<file path="config.mk">
export PLATFORM = asap7
export DESIGN_NAME = pc_sequencer
export DESIGN_NICKNAME = d
export VERILOG_FILES = /design/src/rtl/pc_seq_pkg.sv /design/src/rtl/pc_ras.sv /design/src/rtl/pc_sequencer.sv
export SDC_FILE = /design/constraint.sdc
export NUM_CORES = 1
export LEC_CHECK = 0
export BUFFER_PORTS_ARGS = -buffer_cell BUFx4_ASAP7_75t_R
export CAP_MARGIN = 10
export CORE_AREA = 1 1 16.9 15.5
export CORNER = BC
export CTS_BUF_LIST = BUFx4_ASAP7_75t_R BUFx8_ASAP7_75t_R
export CTS_CLUSTER_SIZE = 28
export DETAILED_ROUTE_END_ITERATION = 8
export DIE_AREA = 0 0 17.9 16.5
export PLACE_DENSITY = 0.75
export SKIP_LAST_GASP = 1
export SLEW_MARGIN = 20
export SYNTH_ARGS = -nofsm -noshare
export SYNTH_HDL_FRONTEND = slang
export SYNTH_SLANG_ARGS = --single-unit
</file>
<file path="constraint.sdc">
# times in ps, capacitances in fF
create_clock -name clk -period 330 [get_ports clk]
set_input_delay 16.5 -clock clk [delete_from_list [all_inputs] [get_ports clk]]
set_output_delay 16.5 -clock clk [all_outputs]
set_load 10 [all_outputs]
</file>
<file path="src/rtl/pc_seq_pkg.sv">
// Shared types and helpers for the program-counter sequencer.
package pc_seq_pkg;

  typedef enum logic [1:0] {
    RUN     = 2'd0,
    IO_WAIT = 2'd1,
    HALT    = 2'd2
  } seq_state_e;

  // The RAS count spans 0..depth inclusive.
  function automatic int ras_cnt_w(input int depth);
    return $clog2(depth + 1);
  endfunction

endpackage

</file>
<file path="src/rtl/pc_ras.sv">
// Return-address stack: LIFO with push, pop and swap-top; pushes are dropped when full.
module pc_ras
  import pc_seq_pkg::*;
#(
  parameter int DEPTH = 4,
  parameter int W     = 32
) (
  input  logic         clk,
  input  logic         reset,
  input  logic         push,
  input  logic         pop,
  input  logic         swap,
  input  logic [W-1:0] wr_data,
  output logic [W-1:0] top,
  output logic         full,
  output logic         empty
);

  localparam int CNT_W = ras_cnt_w(DEPTH);

  logic [DEPTH-1:0][W-1:0] mem;
  logic [CNT_W-1:0]        cnt;
  logic [CNT_W-1:0]        wr_ptr;
  logic                    wr_en;

  assign full   = (cnt == CNT_W'(DEPTH));
  assign empty  = (cnt == '0);
  assign wr_en  = (push && !full) || (swap && !empty);
  // Push writes the next free slot; swap overwrites the current top.
  assign wr_ptr = push ? cnt : cnt - CNT_W'(1);

  always_ff @(posedge clk) begin
    if (reset) begin
      mem <= '0;
      cnt <= '0;
    end else begin
      for (int i = 0; i < DEPTH; i++)
        if (wr_en && wr_ptr == CNT_W'(i)) mem[i] <= wr_data;
      if (push && !full)
        cnt <= cnt + CNT_W'(1);
      else if (pop && !empty)
        cnt <= cnt - CNT_W'(1);
    end
  end

  always_comb begin
    top = '0;
    for (int i = 0; i < DEPTH; i++)
      if (cnt == CNT_W'(i + 1)) top = mem[i];
  end

endmodule

</file>
<file path="src/rtl/pc_sequencer.sv">
// PC register with RUN/IO_WAIT/HALT stall control and a hardware return-address stack.
module pc_sequencer
  import pc_seq_pkg::*;
#(
  parameter int              PC_W      = 32,
  parameter logic [PC_W-1:0] RESET_VEC = PC_W'(1),
  parameter int              RAS_DEPTH = 4
) (
  input  logic            clk,
  input  logic            reset,
  input  logic [PC_W-1:0] next_pc,
  input  logic            call,
  input  logic            ret,
  input  logic            brk,
  input  logic            resume,
  input  logic            in_req,
  input  logic            out_req,
  input  logic            io_release,
  output logic [PC_W-1:0] pc,
  output logic            io_wait,
  output logic            halted,
  output logic            ras_ovf,
  output logic            ras_unf
);

  seq_state_e      state, state_nxt;
  logic [PC_W-1:0] pc_nxt, pc_inc, ras_top;
  logic            push, pop, swap, ras_full, ras_empty;
  logic            set_ovf, set_unf;

  assign pc_inc  = pc + PC_W'(1);
  assign io_wait = (state == IO_WAIT);
  assign halted  = (state == HALT);

  pc_ras #(.DEPTH(RAS_DEPTH), .W(PC_W)) u_ras (
    .clk     (clk),
    .reset   (reset),
    .push    (push),
    .pop     (pop),
    .swap    (swap),
    .wr_data (pc_inc),
    .top     (ras_top),
    .full    (ras_full),
    .empty   (ras_empty)
  );

  always_ff @(posedge clk) begin
    if (reset) begin
      state   <= RUN;
      pc      <= RESET_VEC;
      ras_ovf <= 1'b0;
      ras_unf <= 1'b0;
    end else begin
      state   <= state_nxt;
      pc      <= pc_nxt;
      ras_ovf <= ras_ovf | set_ovf;
      ras_unf <= ras_unf | set_unf;
    end
  end

  always_comb begin
    state_nxt = state;
    pc_nxt    = pc;
    push      = 1'b0;
    pop       = 1'b0;
    swap      = 1'b0;
    set_ovf   = 1'b0;
    set_unf   = 1'b0;
    unique case (state)
      RUN: begin
        if (brk) begin
          state_nxt = HALT;
        end else if ((in_req || out_req) && !io_release) begin
          state_nxt = IO_WAIT;
        end else if (ret && !ras_empty) begin
          // Plain return pops; call+return reuses the slot for the new link.
          pc_nxt = ras_top;
          pop    = !call;
          swap   = call;
        end else begin
          pc_nxt  = next_pc;
          set_unf = ret;
          if (call) begin
            push    = !ras_full;
            set_ovf = ras_full;
          end
        end
      end
      IO_WAIT: if (io_release) state_nxt = RUN;
      HALT:    if (resume)     state_nxt = RUN;
      default: state_nxt = RUN;
    endcase
  end

endmodule

</file>
==> metrics.md, run 1 <==
| Metric | Value |
|---|---|
| Fin util | 60.9% |
| Period utilization | 81.8% |
| Final setup TNS | 0 ps |
| DR pass1 iterations | 6 |
| Maximum clock rate | 3700 MHz |
| Post-cts resize count | 0 |
| IO Pins | 77 |
| GRT Overall Usage | 11.9% |
| Leak | 89.8 nW |
| Yosys top cell area share | 39.6% |
| Drc violations | 0 |
| WHS | 4.19 ps |
| Critical Path AT | 317 ps |
| Crit end category | register |
| Die W | 17.9 um |
| Most frequent cells in the layout | DFFHQNx1, OA211x2, BUFx4, NOR2x1, NAND2x1 |
| Sequential share of the synthesized area | 39.6% |
| Detail Route Antenna Nets | 0 |
| Row count | 53 |
| R2R setup slack | 60 ps |
| CP required | 377 ps |
| CTS sink cnt | 167 |
| First-pass GRT wire length | 4410 um |
| DR vias | 9310 |
| Vias in the first global route | 8298 |
| Peak VDD IR | 5.15 mV |
| Final setup viols | 0 |
| Reg clk slew, reported paths | 15 ps |
| Worst setup SP type | register |
| Unrepaired setup endpoints after global routing | no |
| Core Region | 226 sq um |
| Syn Area/Cell | 0.136 sq um |
| Power Dens Cells | 12400 nW/um^2 |
| Initial core utilization | 54.3% |
| Dpl cells | 1032 |
| Register bit total from synthesis | 167 |
| CTS Hold Buffers Added | 38 |
| Initial DRC count | 272 |
| CTS max path bufs | 2 |
| Top cells by area, synth | DFFHQNx1, OA211x2, NOR2x1 |
| Worst-path fanout max | 8 |
| Area growth syn-to-layout | 12.1% |
| Synth area leader | DFFHQNx1 |
| Tightest Pin Transition | 207 ps |
| Routed WL | 2880 um |
| Cell count after synthesis | 907 |
| M2 wire length | 1120 um |
| Final net count | 1025 |
| Synth Net Count | 948 |
| Synth unique cells | 35 |
| Fraction of layout cells with a size suffix above 1 | 41.0% |
| Final hold violations | 0 |
| Clk_skew | 5.34 ps |
| Slew margin rel. | 35.3% |
| Crit path time final | 270 ps |
| Yosys warnings | 1 |
| Post-CTS Setup Inserts | 0 |
| CTS tree | done |
| PortBufs | 76 |
| CTS buffer count | 17 |
| Die Area | 295 sq um |
| H-tree levels | 4 |
| Clk root buf | BUFx4 |
| Wire per inst | 2.61 um |
| Clk Latency, worst-skew pair | 61 ps |
| M3 wire length | 1400 um |
| GPL Wtd Cong | 0.567 |
| Synthesized cell area | 123 sq um |
| Hold WC Path Type | in2reg |
| Most common cell after layout, fill and taps aside | DFFHQNx1 |
| Vias per cell | 8.44 |
| Aggregate global routing overflow | 0 |
| Crit Path Class | reg2reg |
| Fin. max-slew vios | 0 |
| Status | complete, no violations |
| Hpwl dp | 1770 um |
| Post-Layout Cell Count | 1103 |
| Largest net degree at the start of global routing | 59 |
| Die Ht | 16.5 um |
| N_diodes | 0 |
| M4 WL | 300 um |
| Max Cap Viol | 0 |
==> report_power, final <==
group,switching [mW],internal [mW],total (mW)
Clock,0.332,0.261,0.593
Sequential,0.0250,0.796,0.821
Combinational,0.174,0.123,0.298
==> sequential cells by signal, summed over array words and instances, names as in the netlist <==
| signal | flops |
|---|---|
| u_ras.cnt | 3 |
| ras_unf | 1 |
| state | 2 |
| u_ras.mem | 128 |
| pc | 32 |
| ras_ovf | 1 |
==> cell families after synthesis <==
group / share of synthesized area (%)
AND/OR/NAND/NOR: 22.2
AO/OA/AOI/OAI: 28.5
flip-flops: 39.6
buffers and inverters: 6.60
XOR/XNOR: 3.01
==> cells in the mapped netlist <==
master / count
AO32x1: 8
XNOR2x1: 1
AO21x1: 21
NOR3x1: 4
OR5x1: 5
OR2x2: 24
OA22x2: 29
OAI21x1: 34
DFFHQNx1: 167
NOR2x1: 74
AO22x1: 24
XOR2x2: 1
OR3x4: 1
BUFx2: 74
OA33x2: 23
BUFx3: 1
AOI211x1: 5
BUFx6f: 3
AO211x2: 1
OR4x1: 11
AO221x1: 1
AND4x1: 3
AOI21x1: 14
AND2x2: 22
OR3x1: 38
OAI22x1: 12
OR3x2: 3
OA211x2: 92
INVx1: 50
XNOR2x2: 21
AND5x1: 2
AND3x1: 43
OR4x2: 1
OA21x2: 22
NAND2x1: 72
==> worst max-delay path, stage by stage (launching register included) <==
cell and delay (ps):
DFFHQNx1 55, OR5x1 43, OR4x1 44, BUFx3 25, OR4x1 33, XNOR2x2 26
OA21x2 20, NOR2x1 7
==> final cells by class <==
cell class / instances / area [sq um]
clock buffer: 17 / 2.90
clock inverter: 15 / 2.11
fill: 1109 / 88.6
inverter: 50 / 2.20
multi-input combinational: 612 / 66.1
sequential: 167 / 48.7
tap: 106 / 3.09
timing repair buffer: 136 / 12.7
==> worst paths after layout <==
kind | start | depth (start not counted) | end
worst max register to register | pc[0] | 7 | u_ras.mem[86]
worst min register to register | u_ras.mem[120] | 1 | u_ras.mem[120]
worst min-delay path | next_pc[0] | 4 | pc[0]
worst max-delay path | pc[0] | 7 | u_ras.mem[86]
==> metrics by stage <==
| stage | worst slack [ps] | power (mW) | cell area (sq um) |
|---|---|---|---|
| 5_1_grt | 57.1 | 1.74 | 138 |
| 3_3_place_gp | 66.7 | 1.13 | 130 |
| 4_1_cts | 64.4 | 1.71 | 138 |
| 2_1_floorplan | 80.6 | 1.06 | 123 |
| 6_report | 60.1 | 1.71 | 138 |
| 3_5_place_dp | 62.2 | 1.13 | 130 |
==> per-layer routing <==
| layer | track usage [%] | up-vias | part of all wire, % |
|---|---|---|---|
| M7 | 0 | - | 0 |
| M6 | 0 | 0 | 0 |
| M5 | 2.55 | 0 | 2.5 |
| M4 | 2.48 | 83 | 10 |
| M3 | 23.4 | 715 | 48 |
| M2 | 29.4 | 5079 | 39 |
| M1 | - | 3433 | - |
(Power assumes the default switching activity.)
==> inputs of run 2 (changes only) <==
--- a/config.mk
+++ b/config.mk
@@ -5,15 +5,16 @@
 export SDC_FILE = /design/constraint.sdc
 export NUM_CORES = 1
 export LEC_CHECK = 0
+export ABC_AREA = 1
 export BUFFER_PORTS_ARGS = -buffer_cell BUFx4_ASAP7_75t_R
 export CAP_MARGIN = 10
-export CORE_AREA = 1 1 16.9 15.5
+export CORE_AREA = 1 1 18.8 17.2
 export CORNER = BC
 export CTS_BUF_LIST = BUFx4_ASAP7_75t_R BUFx8_ASAP7_75t_R
 export CTS_CLUSTER_SIZE = 28
 export DETAILED_ROUTE_END_ITERATION = 8
-export DIE_AREA = 0 0 17.9 16.5
-export PLACE_DENSITY = 0.75
+export DIE_AREA = 0 0 19.8 18.2
+export PLACE_DENSITY = 0.74
 export SKIP_LAST_GASP = 1
 export SLEW_MARGIN = 20
 export SYNTH_ARGS = -nofsm -noshare
==> constraint.sdc (replaced) <==
# times in ps, capacitances in fF
create_clock -name clk -period 280 [get_ports clk]
set_input_delay 14 -clock clk [delete_from_list [all_inputs] [get_ports clk]]
set_output_delay 14 -clock clk [all_outputs]
set_load 10 [all_outputs]
==> metrics.md, run 2 <==
| Metric | Value |
|---|---|
| IO Pins | 77 (unchanged) |
| Synth area leader | DFFHQNx1 |
| Die W | 19.8 um (+11%) |
| Worst r2r src | state[1] |
| Post-DP Area | 159 sq um (+22%) |
| Tightest Pin Transition | 167 ps (-39.5 ps) |
| Prevailing post-synth register cell | DFFHQNx1 |
| Unrepaired setup endpoints after global routing | no |
| CTS tree | done |
| Top-count cell post-synth | INVx1 |
| Peak VDD IR | 4.94 mV (-4.2%) |
| Wire per inst | 2.24 um (-14%) |
| Initial DRC count | 205 (-25%) |
| CTS buffer count | 17 (unchanged) |
| Clk root buf | BUFx4 |
| Final net count | 1410 (+38%) |
| R2R setup slack | 15 ps (-45 ps) |
| Worst setup SP type | register |
| Initial core utilization | 54.2% (-0.10 points) |
| Switching share of total power | 34.6% (+3.5 points) |
| N_diodes | 0 (unchanged) |
| Register bit total from synthesis | 167 (unchanged) |
| Top cells by area, synth | DFFHQNx1, AOI21x1, OAI21x1 |
| PortBufs | 76 (unchanged) |
| Critical Path AT | 318 ps (about the same) |
| Fraction of layout cells with a size suffix above 1 | 23.1% (-18 points) |
| Crit end category | register |
| Yosys warnings | 1 (unchanged) |
| DR vias | 11.1k (+19%) |
| Most flop-heavy register | u_ras.mem |
| Synthesized cell area | 153 sq um (+25%) |
| GPL Wtd Cong | 0.564 (-0.42%) |
| Design area | 169 sq um (+23%) |
| Final hold violations | 0 (unchanged) |
| First-pass GRT wire length | 5300 um (+20%) |
| M2 wire length | 1270 um (+14%) |
| Hold WC Path Type | in2reg |
| Slew margin rel. | 47.7% (+12 points) |
| Biggest regs | u_ras.mem: 128 flops, pc: 32 flops, u_ras.cnt: 3 flops |
| Sequential share of the synthesized area | 31.8% (-7.9 points) |
| Row count | 59 (+11%) |
| Largest net degree at the start of global routing | 72 (+22%) |
| Vias per cell | 7.39 (-12%) |
| Int Power | 1.44 mW (+22%) |
| Combinational share of power | 24.4% (+7.0 points) |
| Max Cap Viol | 0 (unchanged) |
| Synth unique cells | 28 (-20%) |
| Final setup TNS | 0 ps (unchanged) |
| Leak | 107 nW (+20%) |
| Power Dens Cells | 13000 nW/um^2 (+4.5%) |
| Die Ht | 18.2 um (+10%) |
| Ys async rst share | 0% (unchanged) |
| Post-CTS Setup Inserts | 0 (unchanged) |
| Most frequent cells in the layout | INVx1, AOI21x1, DFFHQNx1, NAND2x1, OAI21x1 |
| Synth Net Count | 1285 (+36%) |
| Hold_sp | reset |
| M3 wire length | 1680 um (+20%) |
| M4 WL | 330 um (+10%) |
| H-tree levels | 4 (unchanged) |
| Vias in the first global route | 10.3k (+24%) |
| Commonest cells in the netlist | INVx1, AOI21x1, DFFHQNx1 |
| Routed WL | 3360 um (+17%) |
| Hold endpoint | u_ras.mem[49] |
| Switching pwr | 0.758 mW (+43%) |
| Top Metal Used | M5 |
| Maximum clock rate | 3780 MHz (+2.0%) |
| Clk_skew | 5.95 ps (+0.611 ps) |
| Max reg flops | 128 (unchanged) |
| Final setup viols | 0 (unchanged) |
| Core Region | 283 sq um (+25%) |
| Flop pwr share | 43.2% (-4.8 points) |
| Crit path time final | 265 ps (-5.17 ps) |
| Most common cell after layout, fill and taps aside | INVx1 |
| Drc violations | 0 (unchanged) |
| DR pass1 iterations | 4 (-2) |
| Aggregate global routing overflow | 0 (unchanged) |
| Hpwl dp | 2190 um (+24%) |
| Fin. max-slew vios | 0 (unchanged) |
| Clock Power Share | 32.4% (-2.2 points) |
| Reg clk slew, reported paths | 17 ps (about the same) |
| Period utilization | 94.6% (+13 points) |
| Worst reg2reg path depth | 9 (+2) |
| Cell count after synthesis | 1244 (+37%) |
| Area growth syn-to-layout | 10.2% |
| CP required | 333 ps (-44 ps) |
| Die Area | 360 sq um (+22%) |
| Syn Area/Cell | 0.123 sq um (-9.0%) |
| CTS sink cnt | 167 (unchanged) |
| GRT Overall Usage | 11.8% (-0.11 points) |
| CTS max path bufs | 2 (unchanged) |
| Clk Latency, worst-skew pair | 62 ps (about the same) |
| Yosys top cell area share | 31.8% (-7.9 points) |
| Worst-path fanout max | 26 (+18) |
| Status | complete, no violations |
| Reg-to-reg endpoint | u_ras.mem[5] |
| Tot Pwr | 2.19 mW (+28%) |
| Crit Path Class | reg2reg |
| Fillcell total | 1504 (+36%) |
| Fin util | 59.7% (-1.2 points) |
| Detail Route Antenna Nets | 0 (unchanged) |
| Hold Path Stages | 4 (unchanged) |
==> run 2: cell count changes in the layout (fill, tap and decap cells not counted), moves of 24 or more <==
cell / previous run / this run
OA211x2: 92 / 2
OR2x2: 24 / 0
AO22x1: 24 / 0
AND3x1: 43 / 10
OA22x2: 29 / 0
OAI21x1: 34 / 166
AO21x1: 21 / 64
NAND2x1: 72 / 166
BUFx2: 39 / 75
INVx1: 49 / 187
OR3x1: 38 / 0
AO221x1: 1 / 31
AOI21x1: 14 / 168
==> run 2: critical path: stages, from the launching register on <==
cell and delay, ps:
DFFHQNx1 52, NAND2x1 22, NOR2x1 19, NAND3x2 23
NOR2x2 20, NOR2x1 12, OAI21x1 21, BUFx4f 34
OAI21x1 24, AOI21x1 10
==> run 2: power groups by stage <==
stage,Combinational (mW),Clock (mW),Sequential [mW]
global placement,0.510,0,0.980
floorplan,0.448,0,0.976
global route,0.554,0.740,0.949
finish,0.535,0.711,0.948
CTS,0.534,0.712,0.949
detailed placement,0.510,0,0.980
==> run 2: worst max-delay path by stage <==
stage                       from       endpoint  slack, ps  cells past startpoint
global placement        state[1]   u_ras.mem[6]         17                      9
global route            state[1]  u_ras.mem[18]          3                     10
detailed placement      state[1]   u_ras.mem[5]         12                      9
floorplan           u_ras.cnt[1]  u_ras.mem[69]         39                     12
finish                  state[1]   u_ras.mem[5]         15                      9
CTS                     state[1]   u_ras.mem[5]         14                      9
==> run 2: cell type report <==
cell class	count	area (sq um)	share of cell area, %
Timing Repair Buffer	194	18.4	10.9
Clock buffer	20	3.28	1.94
Tap cell	118	3.44	2.04
Multi-Input combinational cell	800	85.4	50.5
Inverter	189	8.35	4.94
Clock inverter	12	1.37	0.811
Sequential cell	167	48.7	28.8
==> run 2: per-layer routing <==
layer	GRT usage, %	vias up
M2	27.7	6092
M5	2.49	0
M6	0	0
M1	-	4281
M3	24.4	631
M4	2.40	83
M7	0	-
==> run 2: logic make-up after synthesis <==
logic type / count (synthesis) / share of synthesized area (%)
AOI/OAI and AO/OA: 472 / 34.9
DFF: 167 / 31.8
xor gates and xnor gates: 22 / 2.30
buffers and inverters: 277 / 12.6
and+or+nand+nor: 306 / 18.5
==> run 2: timing repair <==
item / CTS / global route
gates resized for setup: 0 / 2
hold buffers: 74 / 1
endpoints found under the setup margin: 0 / 14
endpoints found under the hold margin: 46 / 1
==> run 2: through the flow <==
| stage | hold slack (ps) | setup WS [ps] | instances |
|---|---|---|---|
| 2_1_floorplan | 18.0 | 38.8 | 1244 |
| 3_3_place_gp | 33.6 | 16.7 | 1393 |
| 3_5_place_dp | 33.9 | 12.1 | 1393 |
| 4_1_cts | 0.489 | 14.0 | 1499 |
| 5_1_grt | 1.79 | 3.37 | 1500 |
| 6_report | 3.32 | 15.2 | 1500 |
==> inputs of run 3 (changes only) <==
--- a/config.mk
+++ b/config.mk
@@ -8,12 +8,13 @@
 export ABC_AREA = 1
 export BUFFER_PORTS_ARGS = -buffer_cell BUFx4_ASAP7_75t_R
 export CAP_MARGIN = 10
-export CORE_AREA = 1 1 18.8 17.2
+export CORE_AREA = 1.5 1.5 19.3 17.7
 export CORNER = BC
 export CTS_BUF_LIST = BUFx4_ASAP7_75t_R BUFx8_ASAP7_75t_R
 export CTS_CLUSTER_SIZE = 28
 export DETAILED_ROUTE_END_ITERATION = 8
-export DIE_AREA = 0 0 19.8 18.2
+export DIE_AREA = 0 0 20.8 19.2
+export GPL_TIMING_DRIVEN = 0
 export PLACE_DENSITY = 0.74
 export SKIP_LAST_GASP = 1
 export SLEW_MARGIN = 20
==> metrics.md, run 3 (synthesized netlist as in run 2, its figures left out) <==
| Metric | Value |
|---|---|
| Status | complete, no violations |
| Post-CTS Setup Inserts | 0 (unchanged) |
| Worst-path fanout max | 8 (-69%) |
| Peak VDD IR | 5.83 mV (+18%) |
| Maximum clock rate | 3670 MHz (-2.7%) |
| Worst reg2reg path depth | 11 (+2) |
| Clk Latency, worst-skew pair | 62 ps (about the same) |
| Fin. max-slew vios | 0 (unchanged) |
| GPL Wtd Cong | 0.586 (+3.9%) |
| Tot Pwr | 2.25 mW (+2.5%) |
| Pre-CTS setup slack | 8.63 ps (-3.50 ps) |
| DR vias | 11.5k (+3.7%) |
| Final hold violations | 0 (unchanged) |
| Vias per cell | 7.46 (+0.92%) |
| Reg clk slew, reported paths | 19 ps (+3 ps) |
| Largest net degree at the start of global routing | 17 (-76%) |
| DR pass1 iterations | 4 (unchanged) |
| Wire per inst | 2.53 um (+13%) |
| M3 wire length | 1970 um (+18%) |
| Crit end category | register |
| Hold Path Stages | 4 (unchanged) |
| Most frequent cells in the layout | INVx1, AOI21x1, OAI21x1, DFFHQNx1, NAND2x1 |
| Clk_skew | 6.03 ps (+0.0780 ps) |
| M2 wire length | 1470 um (+16%) |
| Die Ht | 19.2 um (+5.5%) |
| CTS buffer count | 17 (unchanged) |
| Max reg flops | 128 (unchanged) |
| Worst setup SP type | register |
| Vias in the first global route | 10.2k (-0.38%) |
| Initial core utilization | 54.2% (unchanged) |
| CTS sink cnt | 167 (unchanged) |
| Most common cell after layout, fill and taps aside | INVx1 |
| Final net count | 1452 (+3.0%) |
| Clk root buf | BUFx4 |
| Die W | 20.8 um (+5.1%) |
| PortBufs | 75 (-1.3%) |
| Routed WL | 3900 um (+16%) |
| CP max-delay cell | DFFHQNx1 |
| Cell family with most CP delay | simple AND/OR/NAND/NOR gates |
| Crit path top cell by count | NOR2x1 |
| Die Area | 399 sq um (+11%) |
| Max Cap Viol | 0 (unchanged) |
| CP Depth | 11 (+2) |
| CTS tree | done |
| Dpl cells | 1437 (+3.2%) |
| Final setup viols | 0 (unchanged) |
| Detail Route Antenna Nets | 0 (unchanged) |
| Crit Path Class | reg2reg |
| Unrepaired setup endpoints after global routing | no |
| Worst path max stage delay | 37 ps (-15 ps) |
| Final setup margin | 7.80 ps (-7.44 ps) |
| CP required | 331 ps (-2 ps) |
| Leak | 116 nW (+7.9%) |
| Buffer and inverter count on the worst path | 1 (unchanged) |
| Crit path time final | 272 ps (+7.44 ps) |
| Hpwl dp | 2780 um (+27%) |
| Period utilization | 97.2% (+2.7 points) |
| IO Pins | 77 (unchanged) |
| Drc violations | 0 (unchanged) |
| Most flop-heavy register | u_ras.mem |
| Initial DRC count | 195 (-4.9%) |
| Area growth syn-to-layout | 13.8% |
| Critical-path cell list | BUFx3 -> NOR2x1 -> NAND2x2 -> NOR2x1 -> NAND2x1 -> NOR2x1 -> NAND2x1 -> OAI21x1 -> NAND2x1 -> NOR2x1 -> NOR2x1 |
| Slew margin rel. | 73.0% (+25 points) |
| Row count | 59 (unchanged) |
| First-pass GRT wire length | 5790 um (+9.2%) |
| Critical Path AT | 323 ps (+6 ps) |
| Aggregate global routing overflow | 0 (unchanged) |
| Hold WC Path Type | in2reg |
| GRT Overall Usage | 11.8% (+0.072 points) |
| M4 WL | 382 um (+16%) |
| Post-Layout Cell Count | 1541 (+2.7%) |
| CTS max path bufs | 2 (unchanged) |
| Biggest regs | u_ras.mem: 128 flops, pc: 32 flops, u_ras.cnt: 3 flops |
| Final setup TNS | 0 ps (unchanged) |
| Power Dens Cells | 12900 nW/um^2 (-0.74%) |
| H-tree levels | 4 (unchanged) |
| Tightest Pin Transition | 86.3 ps (-81.2 ps) |
| Core Region | 283 sq um (unchanged) |
| N_diodes | 0 (unchanged) |
| Fraction of layout cells with a size suffix above 1 | 25.5% (+2.4 points) |
[run 3: changes by cell type in the layout (fill, tap and decap cells not counted), moves of 3 or more]
cell,change
BUFx4f,+3
BUFx3,-27
BUFx12f,+14
BUFx2,+44
INVx5,+3
BUFx6f,+10
[run 3: area by class of cell]
class | count | area [sq um]
Inverter | 189 | 8.35
Clock inverter | 12 | 1.37
Fill cell | 1586 | 108
Multi-Input combinational cell | 800 | 85.5
Clock buffer | 19 | 3.25
Sequential cell | 167 | 48.7
Timing Repair Buffer | 148 | 13.0
Buffer | 88 | 10.9
Tap cell | 118 | 3.44
[run 3: repair_timing]
action                                  CTS  global route
endpoints found under the hold margin    62             2
endpoints found under the setup margin    0            58
hold buffers                             72             1
gates resized for setup                   0             3
[run 3: routing by layer]
| layer | track usage [%] | vias up | part of all wire, % |
|---|---|---|---|
| M4 | 2.38 | 76 | 9.8 |
| M7 | 0 | - | 0 |
| M3 | 25.3 | 707 | 51 |
| M2 | 27.4 | 6348 | 38 |
| M5 | 1.92 | 0 | 1.8 |
| M1 | - | 4364 | - |
| M6 | 0 | 0 | 0 |
[run 3: power by group]
part           internal, mW  switching, mW  total, mW  leakage, nW
clock                 0.331          0.380      0.711         3.73
combinational         0.207          0.384      0.590         84.5
sequential            0.926         0.0215      0.947         27.5
total                  1.46          0.785       2.25          116
[run 3: final timing paths]
kind                startpoint             end  slack (ps)
setup / recovery         pc[0]  u_ras.mem[125]           8
hold / removal           reset   u_ras.mem[81]           2
setup reg to reg         pc[0]  u_ras.mem[125]           8
hold reg to reg   u_ras.mem[5]    u_ras.mem[5]          43
[run 3: stage by stage]
step                hold slack, ps  utilization (%)  instance area, sq um
CTS                           1.29             61.6                   174
detailed placement            38.4             58.1                   164
floorplan                     18.0                -                   153
global placement              38.2             58.1                   164
global route                  1.25             61.7                   175
finish                        1.53             61.7                   175
[run 3: worst reg2reg max path, stage by stage (launching register included)]
cell,delay [ps]
DFFHQNx1,37
BUFx3,21
NOR2x1,28
NAND2x2,23
NOR2x1,22
NAND2x1,24
NOR2x1,28
NAND2x1,23
OAI21x1,10
NAND2x1,24
NOR2x1,14
NOR2x1,10
